--- config.mk ---
export PLATFORM = asap7
export DESIGN_NAME = usb3_tx_if
export DESIGN_NICKNAME = d
export VERILOG_FILES = /design/src/rtl/usb3_pkg.sv /design/src/rtl/usb3_tx_fifo.sv /design/src/rtl/usb3_tx_if.sv
export SDC_FILE = /design/constraint.sdc
export NUM_CORES = 1
export LEC_CHECK = 0
export BUFFER_PORTS_ARGS = -buffer_cell BUFx2_ASAP7_75t_R
export CAP_MARGIN = 20
export CORE_UTILIZATION = 50
export CORNER = TC
export CTS_CLUSTER_SIZE = 12
export DETAILED_ROUTE_END_ITERATION = 6
export GPL_TIMING_DRIVEN = 1
export HOLD_SLACK_MARGIN = 5.0
export PLACE_DENSITY_LB_ADDON = 0.05
export SLEW_MARGIN = 0
export SYNTH_ARGS = -nofsm -noshare
export SYNTH_HDL_FRONTEND = slang
export SYNTH_SLANG_ARGS = --single-unit
--- constraint.sdc ---
# times in ps, capacitances in fF
create_clock -name ftdi_clk -period 430 [get_ports ftdi_clk]
set_input_delay 43 -clock ftdi_clk [delete_from_list [all_inputs] [get_ports ftdi_clk]]
set_output_delay 43 -clock ftdi_clk [all_outputs]
set_load 1 [all_outputs]
--- src/rtl/usb3_pkg.sv ---
// Types and widths shared by the FT601 transmit and receive interfaces.
package usb3_pkg;

    localparam int USB3_DATA_W = 32;
    localparam int USB3_BE_W   = 4;

    typedef enum logic [1:0] {
        TX_IDLE  = 2'd0,
        TX_TURN  = 2'd1,
        TX_WRITE = 2'd2,
        TX_HOLD  = 2'd3
    } usb3_tx_state_t;

endpackage

--- src/rtl/usb3_tx_fifo.sv ---
// Show-ahead single-clock FIFO: the head word is visible on o_data while not empty.
module usb3_tx_fifo #(
    parameter  int DEPTH  = 16,
    parameter  int DATA_W = 36,
    localparam int PTR_W  = $clog2(DEPTH),
    localparam int LVL_W  = $clog2(DEPTH) + 1
) (
    input  logic              clk,
    input  logic              rst,
    input  logic              i_push,
    input  logic [DATA_W-1:0] i_data,
    input  logic              i_pop,
    output logic [DATA_W-1:0] o_data,
    output logic [LVL_W-1:0]  o_level,
    output logic              o_full,
    output logic              o_empty
);

    logic [DATA_W-1:0] r_mem [DEPTH];
    logic [PTR_W-1:0]  r_wr_ptr;
    logic [PTR_W-1:0]  r_rd_ptr;
    logic [LVL_W-1:0]  r_level;
    logic              w_push;
    logic              w_pop;

    assign o_full  = (r_level == LVL_W'(DEPTH));
    assign o_empty = (r_level == '0);
    assign o_level = r_level;
    assign o_data  = r_mem[r_rd_ptr];
    assign w_push  = i_push && !o_full;
    assign w_pop   = i_pop && !o_empty;

    // NOTE: storage has no reset; the pointers and level alone define which entries are valid.
    always_ff @(posedge clk) begin
        if (w_push) r_mem[r_wr_ptr] <= i_data;
    end

    // Pointers are exactly PTR_W bits, so they wrap mod DEPTH on their own.
    always_ff @(posedge clk or posedge rst) begin
        if (rst) begin
            r_wr_ptr <= '0;
            r_rd_ptr <= '0;
            r_level  <= '0;
        end else begin
            if (w_push) r_wr_ptr <= r_wr_ptr + PTR_W'(1);
            if (w_pop)  r_rd_ptr <= r_rd_ptr + PTR_W'(1);
            case ({w_push, w_pop})
                2'b10:   r_level <= r_level + LVL_W'(1);
                2'b01:   r_level <= r_level - LVL_W'(1);
                default: r_level <= r_level;
            endcase
        end
    end

endmodule

--- src/rtl/usb3_tx_if.sv ---
// FT601 245-synchronous write path: buffers words from FPGA logic and bursts them to the host.
module usb3_tx_if
    import usb3_pkg::*;
#(
    parameter  int FIFO_DEPTH = 16,
    localparam int LVL_W      = $clog2(FIFO_DEPTH) + 1
) (
    input  logic                   ftdi_clk,
    input  logic                   reset,
    input  logic                   FT_TXE,
    output logic                   FT_WR,
    output logic [USB3_DATA_W-1:0] usb3_data_out,
    output logic [USB3_BE_W-1:0]   usb3_be_out,
    output logic                   usb3_data_oe,
    input  logic                   rx_active,
    output logic                   tx_busy,
    input  logic                   push_word,
    input  logic [USB3_DATA_W-1:0] push_data,
    input  logic [USB3_BE_W-1:0]   push_be,
    output logic                   fifo_full,
    output logic [LVL_W-1:0]       fifo_level,
    output logic                   overflow,
    output logic [31:0]            words_sent
);

    usb3_tx_state_t                      r_state;
    usb3_tx_state_t                      w_next;
    logic                                w_pop;
    logic                                w_accept;
    logic                                w_empty;
    logic [USB3_BE_W+USB3_DATA_W-1:0]    w_head;
    logic                                r_ft_wr_n;
    logic                                r_oe;
    logic [USB3_DATA_W-1:0]              r_data;
    logic [USB3_BE_W-1:0]                r_be;
    logic                                r_overflow;
    logic [31:0]                         r_words_sent;

    usb3_tx_fifo #(
        .DEPTH  (FIFO_DEPTH),
        .DATA_W (USB3_BE_W + USB3_DATA_W)
    ) u_fifo (
        .clk     (ftdi_clk),
        .rst     (reset),
        .i_push  (push_word),
        .i_data  ({push_be, push_data}),
        .i_pop   (w_pop),
        .o_data  (w_head),
        .o_level (fifo_level),
        .o_full  (fifo_full),
        .o_empty (w_empty)
    );

    // NOTE: every combinational output gets a default first so no path leaves it unassigned (no latch).
    always_comb begin
        w_next   = r_state;
        w_pop    = 1'b0;
        w_accept = 1'b0;
        case (r_state)
            TX_IDLE: begin
                if (!w_empty && !FT_TXE && !rx_active) begin
                    w_pop  = 1'b1;
                    w_next = TX_TURN;
                end
            end
            TX_TURN:  w_next = FT_TXE ? TX_HOLD : TX_WRITE;
            TX_WRITE: begin
                if (FT_TXE) begin
                    w_next = TX_HOLD;
                end else begin
                    w_accept = 1'b1;
                    if (!w_empty && !rx_active) w_pop  = 1'b1;
                    else                        w_next = TX_IDLE;
                end
            end
            TX_HOLD:  if (!FT_TXE) w_next = TX_WRITE;
            default:  w_next = TX_IDLE;
        endcase
    end

    // NOTE: state and pad registers use non-blocking assignments so every flop samples pre-edge values.
    always_ff @(posedge ftdi_clk or posedge reset) begin
        if (reset) begin
            r_state      <= TX_IDLE;
            r_ft_wr_n    <= 1'b1;
            r_oe         <= 1'b0;
            r_data       <= '0;
            r_be         <= '0;
            r_overflow   <= 1'b0;
            r_words_sent <= '0;
        end else begin
            r_state   <= w_next;
            r_ft_wr_n <= (w_next != TX_WRITE);
            r_oe      <= (w_next != TX_IDLE);
            if (w_pop) begin
                r_data <= w_head[USB3_DATA_W-1:0];
                r_be   <= w_head[USB3_BE_W+USB3_DATA_W-1:USB3_DATA_W];
            end
            if (w_accept)              r_words_sent <= r_words_sent + 32'd1;
            if (push_word && fifo_full) r_overflow  <= 1'b1;
        end
    end

    assign FT_WR         = r_ft_wr_n;
    assign usb3_data_oe  = r_oe;
    assign usb3_data_out = r_data;
    assign usb3_be_out   = r_be;
    assign overflow      = r_overflow;
    assign words_sent    = r_words_sent;
    assign tx_busy       = (r_state != TX_IDLE);

endmodule

==> summary.txt, run 1 <==
Global route
  • Vias in the first global route: roughly 26000
  • Gr ovfl total: 0
  • Gr usage total: approximately an eighth
  • First-pass GRT wire length: 14700 um
  • Largest net degree at the start of global routing: 93

Worst setup path
  • CP arrival: 481 ps
  • Top Family by Delay on Critical Path: simple AND/OR/NAND/NOR gates
  • Worst Path Required: slightly above 500 ps
  • Worst path cell trace: OR3x1 -> OR5x1 -> OR5x2 -> OR5x1 -> XNOR2x2
  • Flop2flop setup slack: between 30 and 40 ps
  • Most frequent CP cell: OR5x1
  • CP max FO: 15
  • Buf/Inv on CP: 0
  • Crit path kind: reg2reg
  • Critical path startpoint category: flop
  • Crit end category: flop
  • Slowest cell on crit path: OR5x2
  • Critical Path Max Stage Delay: slightly above 90 ps

Timing
  • Clock Skew: ~16 ps
  • Setup_tns: 0 ps
  • Slew headroom: 40.3%
  • Min Tclk post-route: approximately 400 ps
  • FMAX: roughly 2500 MHz
  • Final hold vios: 0
  • Worst hold slack: between 10 and 15 ps
  • Setup violators final: 0
  • Max Transition Viols Final: 0
  • RSZ-0062 raised after global routing: false
  • Final period utilization: about nine tenths
  • Worst slew pin tran: roughly 190 ps

Flow run
  • Max-cap violation count: 0

Synth
  • Ys Warns: 1
  • Synthesized area per cell: ~0.13 um^2
  • Yosys cell types: 31
  • Seq/Total Area, Yosys: between 40% and 50%
  • Post-Syn Instances: 3245
  • Synthesized area: approximately 430 um^2
  • Synthesis-stage register bit count: about 660

Detailed routing
  • Detailed Routing Iterations Pass 1: 4
  • Via density: about 8
  • WL final: just under 10000 um
  • Drt initial violations: roughly 650
  • M3 WL: between 4000 and 5000 um
  • DR WL/cell: between 2 and 3 um
  • Via count: 29100
  • Detail Route Antenna Nets: 0
  • DR WL M4: 936 um
  • Wl on M2: around 4100 um
  • DRC Markers: 0

Clocking
  • Root Buffer: BUFx8
  • Clk pin slew, worst setup/hold paths: 15 ps
  • CTS tree: done
  • Clock Tree Buf Depth: 3
  • CTS sink count: 662
  • Worst skew pair latency: around 110 ps
  • Cts bufs inserted: slightly above 60
  • Depth of the CTS H-tree: 2

Min path
  • Worst Hold Class: in2reg

Finish
  • Area Growth Syn to Fin: 8.69%
  • Fill count: 4325
  • Final net count: 3428
  • Share of layout cells above drive strength 1: roughly a quarter
  • Diode count: 0

Outcome
  • Status: finished clean

Placed design
  • Post-DP HPWL: roughly 5700 um
  • Port-buffer cells: roughly 120
  • GP Congestion: ~0.56

Floorplan
  • Num ports: around 120
  • Die Span X: 31.3 um
  • Die area: 982 um^2
  • Vert. Die Dim: 31.3 um
  • Cell Rows: approximately 110
  • Initial Util: 50.4%
  • Core Region: 853 um^2

Power
  • VDD IR-drop max: 6.58 mV
  • Pwr dens: 21500 nW/um^2
  • P_leak: 364 nW
==> final timing paths <==
| kind | cells past startpoint | end | from |
|---|---|---|---|
| worst max register to register | 5 | words_sent[28]$_DFFE_PP0P_ | words_sent[2]$_DFFE_PP0P_ |
| min in group asynchronous | 5 | words_sent[31]$_DFFE_PP0P_ | reset |
| worst min register to register | 2 | u_fifo.r_mem[15][31]$_DFFE_PP_ | u_fifo.r_mem[15][31]$_DFFE_PP_ |
| max in group asynchronous | 6 | usb3_data_out[27]$_DFFE_PP0P_ | reset |
| worst max-delay path | 5 | words_sent[28]$_DFFE_PP0P_ | words_sent[2]$_DFFE_PP0P_ |
| worst min-delay path | 4 | u_fifo.r_mem[14][7]$_DFFE_PP_ | push_data[7] |
==> power breakdown <==
| group | internal [mW] | switching (mW) |
|---|---|---|
| clock network | 1.01 | 0.712 |
| logic | 2.30 | 1.85 |
| registers | 3.51 | 0.684 |
| total | 6.82 | 3.25 |
==> cells by family after synthesis <==
group / synth area share, %
XOR/XNOR: 1.31
buffers and inverters: 6.58
other: 0.0102
AO/OA/AOI/OAI: 24.4
flip-flops: 46.6
adder cells (fa/ha/maj): 0.0948
AND/OR/NAND/NOR: 21.0
==> area by class of cell <==
cell class	instances	area (um^2)	share of cell area (%)
flip-flops and latches	662	201	42.9
multi-input cells	2128	201	43.1
inverters	166	7.33	1.57
repair buffers	280	24.8	5.29
clock inverters	4	0.875	0.187
clock buffers	93	21.2	4.52
tie cells	86	3.76	0.804
well taps	271	7.90	1.69
==> timing repair <==
action / 4_1_cts / 5_1_grt
gates resized for setup: 0 / 0
hold endpoints to repair: 633 / 0
setup buffers: 0 / 0
hold buffers: 96 / 0
==> synth_stat cells <==
cell type	instances	area (um^2)
AO21x1	762	66.7
DFFHQNx1	576	168
NOR2x1	513	44.9
BUFx2	286	20.8
AND2x2	229	20.0
INVx1	166	7.26
NAND2x1	148	12.9
DFFASRHQNx1	86	32.6
OA211x2	75	8.75
OA21x2	75	7.65
AO221x1	72	10.5
OR3x1	56	4.90
AND3x1	45	3.94
AOI22x1	36	5.25
OAI22x1	36	5.25
XNOR2x2	31	4.97
OR4x1	14	1.43
AND4x1	8	0.816
OAI21x1	5	0.583
OR2x2	5	0.437
OR5x1	4	0.467
AND5x1	3	0.350
AOI21x1	3	0.350
XNOR2x1	3	0.525
FAx1	2	0.408
AO32x1	1	0.117
BUFx3	1	0.0875
BUFx6f	1	0.146
OR5x2	1	0.131
TIEHIx1	1	0.0437
XOR2x2	1	0.160
==> registers in the layout, summed over array words and instances (netlist names), 2 cells and up <==
register and cells:
u_fifo.r_mem 576, usb3_data_out 32, r_state 2, words_sent 32
usb3_be_out 4, u_fifo.r_rd_ptr 4, u_fifo.r_wr_ptr 4, u_fifo.o_level 5
==> stage by stage <==
stage	total power [mW]	utilization (%)	std cells	instance area [um^2]	worst slack (ps)
after floorplan	7.81	-	3330	434	58.6
after global placement	8.31	51.4	3497	439	52.2
after detailed placement	8.35	51.4	3497	439	47.4
after CTS	10.1	54.8	3690	468	42.7
after global routing	10.4	54.8	3690	468	30.8
final	10.1	54.8	3690	468	37.1
==> worst min-delay path, stage by stage <==
cell and delay (ps):
BUFx2 15, BUFx2 17, BUFx2 32, AO21x1 30
==> layer usage <==
metal | vias up | track usage, % | part of all wire (%)
M1 | 11000 | - | -
M2 | 16400 | 30.0 | 41
M3 | 1594 | 24.0 | 47
M4 | 151 | 2.08 | 9.5
M5 | 0 | 1.84 | 1.9
M6 | 0 | 0 | 0
M7 | - | 0 | 0
==> placed cells by master, fill, tap and decap left out, types with 8 or more instances in the layout <==
cell | netlist | final
AND2x2 | 229 | 229
AND3x1 | 45 | 45
AND4x1 | 8 | 8
AO21x1 | 762 | 762
AO221x1 | 72 | 72
AOI22x1 | 36 | 36
BUFx10 | 0 | 9
BUFx16f | 0 | 56
BUFx2 | 286 | 246
BUFx3 | 1 | 27
BUFx6f | 1 | 28
DFFASRHQNx1 | 86 | 86
DFFHQNx1 | 576 | 576
INVx1 | 166 | 164
NAND2x1 | 148 | 148
NOR2x1 | 513 | 513
OA211x2 | 75 | 75
OA21x2 | 75 | 75
OAI22x1 | 36 | 36
OR3x1 | 56 | 56
OR4x1 | 14 | 14
TIEHIx1 | 1 | 86
XNOR2x2 | 31 | 31
(Power assumes the default switching activity.)
==> inputs of run 2 (changes only) <==
- CORE_ASPECT_RATIO: default -> 0.7
==> summary.txt, run 2 (same netlist as run 1, synthesis figures left out) <==
Floorplan
  • Initial Util: 50.6% (+0.19 points)
  • Num ports: 119 (unchanged)
  • Die Span X: 37.1 um (+18%)
  • Core Region: 850 um^2 (-0.37%)
  • Cell Rows: 90 (-17%)
  • Vert. Die Dim: 26.5 um (-15%)
  • Die area: 984 um^2 (+0.19%)

Clocking
  • Cts bufs inserted: 61 (unchanged)
  • CTS sink count: 662 (unchanged)
  • Clock Tree Buf Depth: 3 (unchanged)
  • Worst skew pair latency: 110 ps (about the same)
  • Root Buffer: BUFx8
  • CTS tree: done
  • Postcts setup bufs: 0 (unchanged)
  • Clk pin slew, worst setup/hold paths: 13 ps (-2 ps)
  • Depth of the CTS H-tree: 2 (unchanged)

Min path
  • Worst Hold Class: in2reg

Finish
  • Final net count: 3460 (+0.93%)
  • Diode count: 0 (unchanged)
  • Share of layout cells above drive strength 1: 24.0% (+0.71 points)
  • Fill count: 4267 (-1.3%)
  • Most common cell after layout, fill and taps aside: AO21x1
  • Reg with most FFs: u_fifo.r_mem
  • Most frequent cells in the layout: AO21x1 (762), DFFHQNx1 (576), NOR2x1 (513)
  • Non-Filler Instances: 3677 (-0.35%)
  • Area Growth Syn to Fin: 9.26%
  • Largest register FFs: 576 (unchanged)

Worst setup path
  • Crit path kind: reg2reg
  • Most frequent CP cell: AND4x1
  • Worst path cell trace: AND4x1 -> AOI21x1 -> AND4x1 -> BUFx3 -> NOR2x1 -> AO21x1
  • CP arrival: 494 ps (+13 ps)
  • CP max FO: 18 (+3)
  • Worst Path Required: 524 ps (+6 ps)
  • Buf/Inv on CP: 1 (+1)
  • Critical Path Max Stage Delay: 112 ps (+22 ps)
  • Critical path startpoint category: flop
  • Slowest cell on crit path: AND4x1
  • Crit end category: flop
  • Top Family by Delay on Critical Path: simple AND/OR/NAND/NOR gates

Detailed routing
  • DRC Markers: 0 (unchanged)
  • Drt initial violations: 742 (+13%)
  • DR WL/cell: 2.81 um (+4.8%)
  • WL final: 10300 um (+4.4%)
  • Detail Route Antenna Nets: 0 (unchanged)
  • Via density: 8.06 (+2.1%)
  • Via count: 29600 (+1.8%)
  • Detailed Routing Iterations Pass 1: 4 (unchanged)

Global route
  • Gr usage total: 12.2% (+0.33 points)
  • Gr ovfl total: 0 (unchanged)
  • First-pass GRT wire length: 15200 um (+3.2%)
  • Largest net degree at the start of global routing: 156 (+68%)
  • Vias in the first global route: 26000 (-0.29%)

Timing
  • Slew headroom: 40.3% (+0.053 points)
  • FMAX: 2500 MHz (-1.8%)
  • Final period utilization: 93.0% (+1.7 points)
  • Max Transition Viols Final: 0 (unchanged)
  • Clock Skew: 12.2 ps (-4.08 ps)
  • Setup violators final: 0 (unchanged)
  • RSZ-0062 raised after global routing: false
  • Setup_tns: 0 ps (unchanged)
  • Min Tclk post-route: 400 ps (+7.17 ps)
  • Worst slew pin tran: 191 ps (-0.170 ps)
  • Final hold vios: 0 (unchanged)

Placed design
  • GP Congestion: 0.568 (+1.1%)
  • Port-buffer cells: 118 (unchanged)
  • Post-DP HPWL: 6240 um (+10%)
  • Cells after DPL: 3490 (-0.20%)

Power
  • P_leak: 373 nW (+2.5%)
  • Logic gate share of total power: 41.5% (+0.3 points)
  • VDD IR-drop max: 6.79 mV (+3.2%)
  • Clock power share: 17.1% (about the same)
  • Seq pwr share: 41.4% (-0.3 points)
  • NetSw: 3.30 mW (+1.5%)
  • Pwr dens: 21600 nW/um^2 (+0.15%)
  • Pint: 6.84 mW (+0.26%)
  • Sw frac: 32.5% (+0.28 points)

Outcome
  • Status: finished clean

Flow run
  • Max-cap violation count: 0 (unchanged)
==> run 2: per-stage QoR <==
step	utilization (%)	cell area (um^2)	worst slack [ps]	power (mW)	hold slack [ps]
finish	55.3	470	30.0	10.1	14.4
global route	55.3	470	18.7	10.5	8.90
CTS	55.3	470	36.9	10.1	6.05
detailed placement	51.9	442	43.3	8.40	64.4
global placement	51.9	442	47.0	8.36	64.5
floorplan	-	434	58.6	7.81	50.9
==> run 2: repair_timing <==
action	4_1_cts	5_1_grt
hold endpoints to repair	625	0
resized for setup	0	0
hold buffers	90	0
setup endpoints to repair	0	0
==> run 2: cell type report <==
cell class	count	area [um^2]	share of cell area, %
Multi-Input combinational cell	2128	201	42.8
Clock buffer	93	21.2	4.50
Clock inverter	4	1.05	0.223
Timing Repair Buffer	312	28.3	6.03
Inverter	166	7.33	1.56
Sequential cell	662	201	42.6
Tap cell	226	6.59	1.40
Tie cell	86	3.76	0.800
==> run 2: power groups by stage <==
stage / Sequential [mW] / Combinational (mW) / Clock [mW]
floorplan: 4.15 / 3.66 / 0
CTS: 4.20 / 4.20 / 1.75
detailed placement: 4.24 / 4.16 / 0
finish: 4.20 / 4.21 / 1.74
global placement: 4.24 / 4.13 / 0
global route: 4.25 / 4.40 / 1.81
==> run 2: worst min-delay path: stages <==
cell	delay (ps)
BUFx2	15
BUFx2	20
BUFx2	19
AO21x1	20
BUFx2	18
==> run 2: path summary, 6_finish.rpt <==
check,from,endpoint,slack (ps),depth (start not counted)
max in group asynchronous,reset,words_sent[29]$_DFFE_PP0P_,314,6
min,push_word,overflow$_DFFE_PP0P_,14,5
max reg2reg,u_fifo.o_level[3]$_DFFE_PP0P_,u_fifo.r_mem[1][26]$_DFFE_PP_,30,6
min in group asynchronous,reset,usb3_be_out[3]$_DFFE_PP0P_,15,5
max,u_fifo.o_level[3]$_DFFE_PP0P_,u_fifo.r_mem[1][26]$_DFFE_PP_,30,6
min reg2reg,u_fifo.r_mem[15][20]$_DFFE_PP_,u_fifo.r_mem[15][20]$_DFFE_PP_,65,2
==> run 2: metal layers <==
metal | global-route usage, % | wire (um)
M3 | 23.9 | 4720
M4 | 2.24 | 1030
M5 | 1.89 | 218
M6 | 0 | 0
M2 | 31.6 | 4370
M7 | 0 | 0
==> inputs of run 3 (changes only) <==
- clock period: 430 -> 385 ps (I/O delays scaled with it)
==> summary.txt, run 3 (same netlist as run 1, synthesis figures left out) <==
Placed design
  • Port-buffer cells: 118 (unchanged)
  • Cells after DPL: 3498 (+0.23%)
  • GP Congestion: 0.559 (-1.7%)
  • Post-DP HPWL: 6240 um (about the same)

Worst setup path
  • CP Launch Point: u_fifo.o_level[3]$_DFFE_PP0P_
  • CP arrival: 470 ps (-24 ps)
  • Worst path cell trace: AND4x1 -> BUFx3 -> AO21x1 -> OR5x1 -> BUFx24 -> NAND2x1 -> OA21x2
  • Crit path kind: reg2reg
  • Setup crit end: u_fifo.r_mem[5][19]$_DFFE_PP_
  • Flop2flop setup slack: 4 ps (-26 ps)
  • Crit end category: flop
  • CP max FO: 72 (+54)
  • Worst Path Required: 474 ps (-50 ps)
  • Slowest cell on crit path: DFFASRHQNx1
  • Critical Path Max Stage Delay: 73 ps (-39 ps)
  • R2R depth: 7 (+1)
  • Critical R2R Capture: u_fifo.r_mem[5][19]$_DFFE_PP_
  • Critical path startpoint category: flop
  • Worst r2r src: u_fifo.o_level[3]$_DFFE_PP0P_

Floorplan
  • Die area: 984 um^2 (unchanged)
  • Die Span X: 37.1 um (unchanged)
  • Vert. Die Dim: 26.5 um (unchanged)
  • Core Region: 850 um^2 (unchanged)
  • Cell Rows: 90 (unchanged)
  • Initial Util: 50.6% (unchanged)
  • Num ports: 119 (unchanged)

Timing
  • Setup_tns: 0 ps (unchanged)
  • RSZ-0062 raised after global routing: false
  • Final hold vios: 0 (unchanged)
  • Final period utilization: 98.9% (+5.9 points)
  • Min Tclk post-route: 381 ps (-19.3 ps)
  • Clock Skew: 12.9 ps (+0.665 ps)
  • Max Transition Viols Final: 0 (unchanged)
  • Worst slew pin tran: 202 ps (+10.7 ps)
  • Setup violators final: 0 (unchanged)
  • Slew headroom: 37.0% (-3.3 points)
  • FMAX: 2630 MHz (+5.1%)

Global route
  • First-pass GRT wire length: 15100 um (-0.77%)
  • Gr ovfl total: 0 (unchanged)
  • Gr usage total: 12.1% (-0.12 points)
  • Vias in the first global route: 26100 (+0.60%)
  • Largest net degree at the start of global routing: 73 (-53%)

Clocking
  • Clock Tree Buf Depth: 3 (unchanged)
  • CTS tree: done
  • CTS sink count: 662 (unchanged)
  • Root Buffer: BUFx8
  • Depth of the CTS H-tree: 2 (unchanged)
  • Cts bufs inserted: 61 (unchanged)
  • Worst skew pair latency: 111 ps (about the same)
  • Clk pin slew, worst setup/hold paths: 14 ps (about the same)

Finish
  • Most common cell after layout, fill and taps aside: AO21x1
  • Largest register FFs: 576 (unchanged)
  • Area Growth Syn to Fin: 10.0%
  • Diode count: 0 (unchanged)
  • Final net count: 3489 (+0.84%)
  • Fill count: 4277 (+0.23%)
  • Most frequent cells in the layout: AO21x1 (762), DFFHQNx1 (576), NOR2x1 (513)
  • Share of layout cells above drive strength 1: 24.7% (+0.73 points)
  • Reg with most FFs: u_fifo.r_mem
  • Non-Filler Instances: 3709 (+0.87%)

Detailed routing
  • Detail Route Antenna Nets: 0 (unchanged)
  • Wl on M2: 4320 um (-1.0%)
  • Via density: 7.99 (-0.86%)
  • DR WL M4: 978 um (-4.6%)
  • Via count: 29600 (unchanged)
  • M3 WL: 4650 um (-1.5%)
  • DR WL/cell: 2.74 um (-2.6%)
  • Detailed Routing Iterations Pass 1: 4 (unchanged)
  • WL final: 10200 um (-1.8%)
  • Drt initial violations: 750 (+1.1%)
  • DRC Markers: 0 (unchanged)

Min path
  • Worst Hold Class: in2reg

Power
  • Total power: 11.4 mW (+12%)
  • VDD IR-drop max: 7.46 mV (+9.9%)
  • Pwr dens: 24000 nW/um^2 (+11%)
  • P_leak: 377 nW (+1.0%)

Flow run
  • Max-cap violation count: 0 (unchanged)

Outcome
  • Status: finished clean
[run 3: per-layer routing]
metal | vias to the layer above | global-route usage [%] | part of all wire, %
M5 | 0 | 1.82 | 2.0
M4 | 190 | 2.39 | 9.6
M7 | - | 0 | 0
M1 | 11200 | - | -
M3 | 1735 | 23.5 | 46
M2 | 16600 | 31.3 | 43
M6 | 0 | 0 | 0
[run 3: how the worst min path moves through the flow]
stage | from | endpoint | slack, ps | depth (start not counted)
floorplan | push_word | overflow$_DFFE_PP0P_ | 46 | 1
global placement | u_fifo.r_mem[5][32]$_DFFE_PP_ | u_fifo.r_mem[5][32]$_DFFE_PP_ | 65 | 2
detailed placement | u_fifo.r_mem[15][6]$_DFFE_PP_ | u_fifo.r_mem[15][6]$_DFFE_PP_ | 64 | 2
CTS | push_data[2] | u_fifo.r_mem[0][2]$_DFFE_PP_ | 5 | 4
global route | push_data[20] | u_fifo.r_mem[1][20]$_DFFE_PP_ | 5 | 4
finish | push_data[31] | u_fifo.r_mem[9][31]$_DFFE_PP_ | 10 | 4
[run 3: worst max-delay path: cells and delay by family (launching register included)]
kind / cells / cell delay [ps]
AO/OA/AOI/OAI: 2 / 66
buffers and inverters: 2 / 62
AND/OR/NAND/NOR: 3 / 123
flip-flops: 1 / 73
[run 3: through the flow]
| step | hold WS (ps) | setup WS [ps] | util (%) | area [um^2] |
|---|---|---|---|---|
| floorplan | 46.4 | 18.1 | - | 434 |
| global placement | 64.6 | 16.6 | 52.1 | 443 |
| detailed placement | 64.4 | 13.6 | 52.1 | 443 |
| CTS | 5.06 | 4.00 | 55.6 | 473 |
| global route | 5.48 | 1.93 | 55.7 | 474 |
| finish | 9.65 | 4.30 | 55.7 | 474 |
[run 3: cell type report]
cell class / count / area, um^2 / share of cell area (%)
inverter: 166 / 7.35 / 1.55
clock inverter: 4 / 1.05 / 0.222
clock buffer: 96 / 21.4 / 4.52
tap: 226 / 6.59 / 1.39
sequential: 662 / 201 / 42.3
timing repair buffer: 340 / 31.3 / 6.61
multi-input combinational: 2129 / 202 / 42.6
tie: 86 / 3.76 / 0.794
[run 3: power breakdown]
| group | leakage (nW) | total (mW) | internal [mW] | switching, mW |
|---|---|---|---|---|
| clock network | 33.2 | 1.94 | 1.14 | 0.805 |
| logic | 196 | 4.75 | 2.63 | 2.12 |
| registers | 148 | 4.69 | 3.92 | 0.764 |
| total | 377 | 11.4 | 7.70 | 3.69 |
[run 3: repair_timing]
action	4_1_cts	5_1_grt
hold buffers	105	1
resized for setup	0	2
setup endpoints to repair	0	166
setup buffers	0	4
hold endpoints to repair	625	1
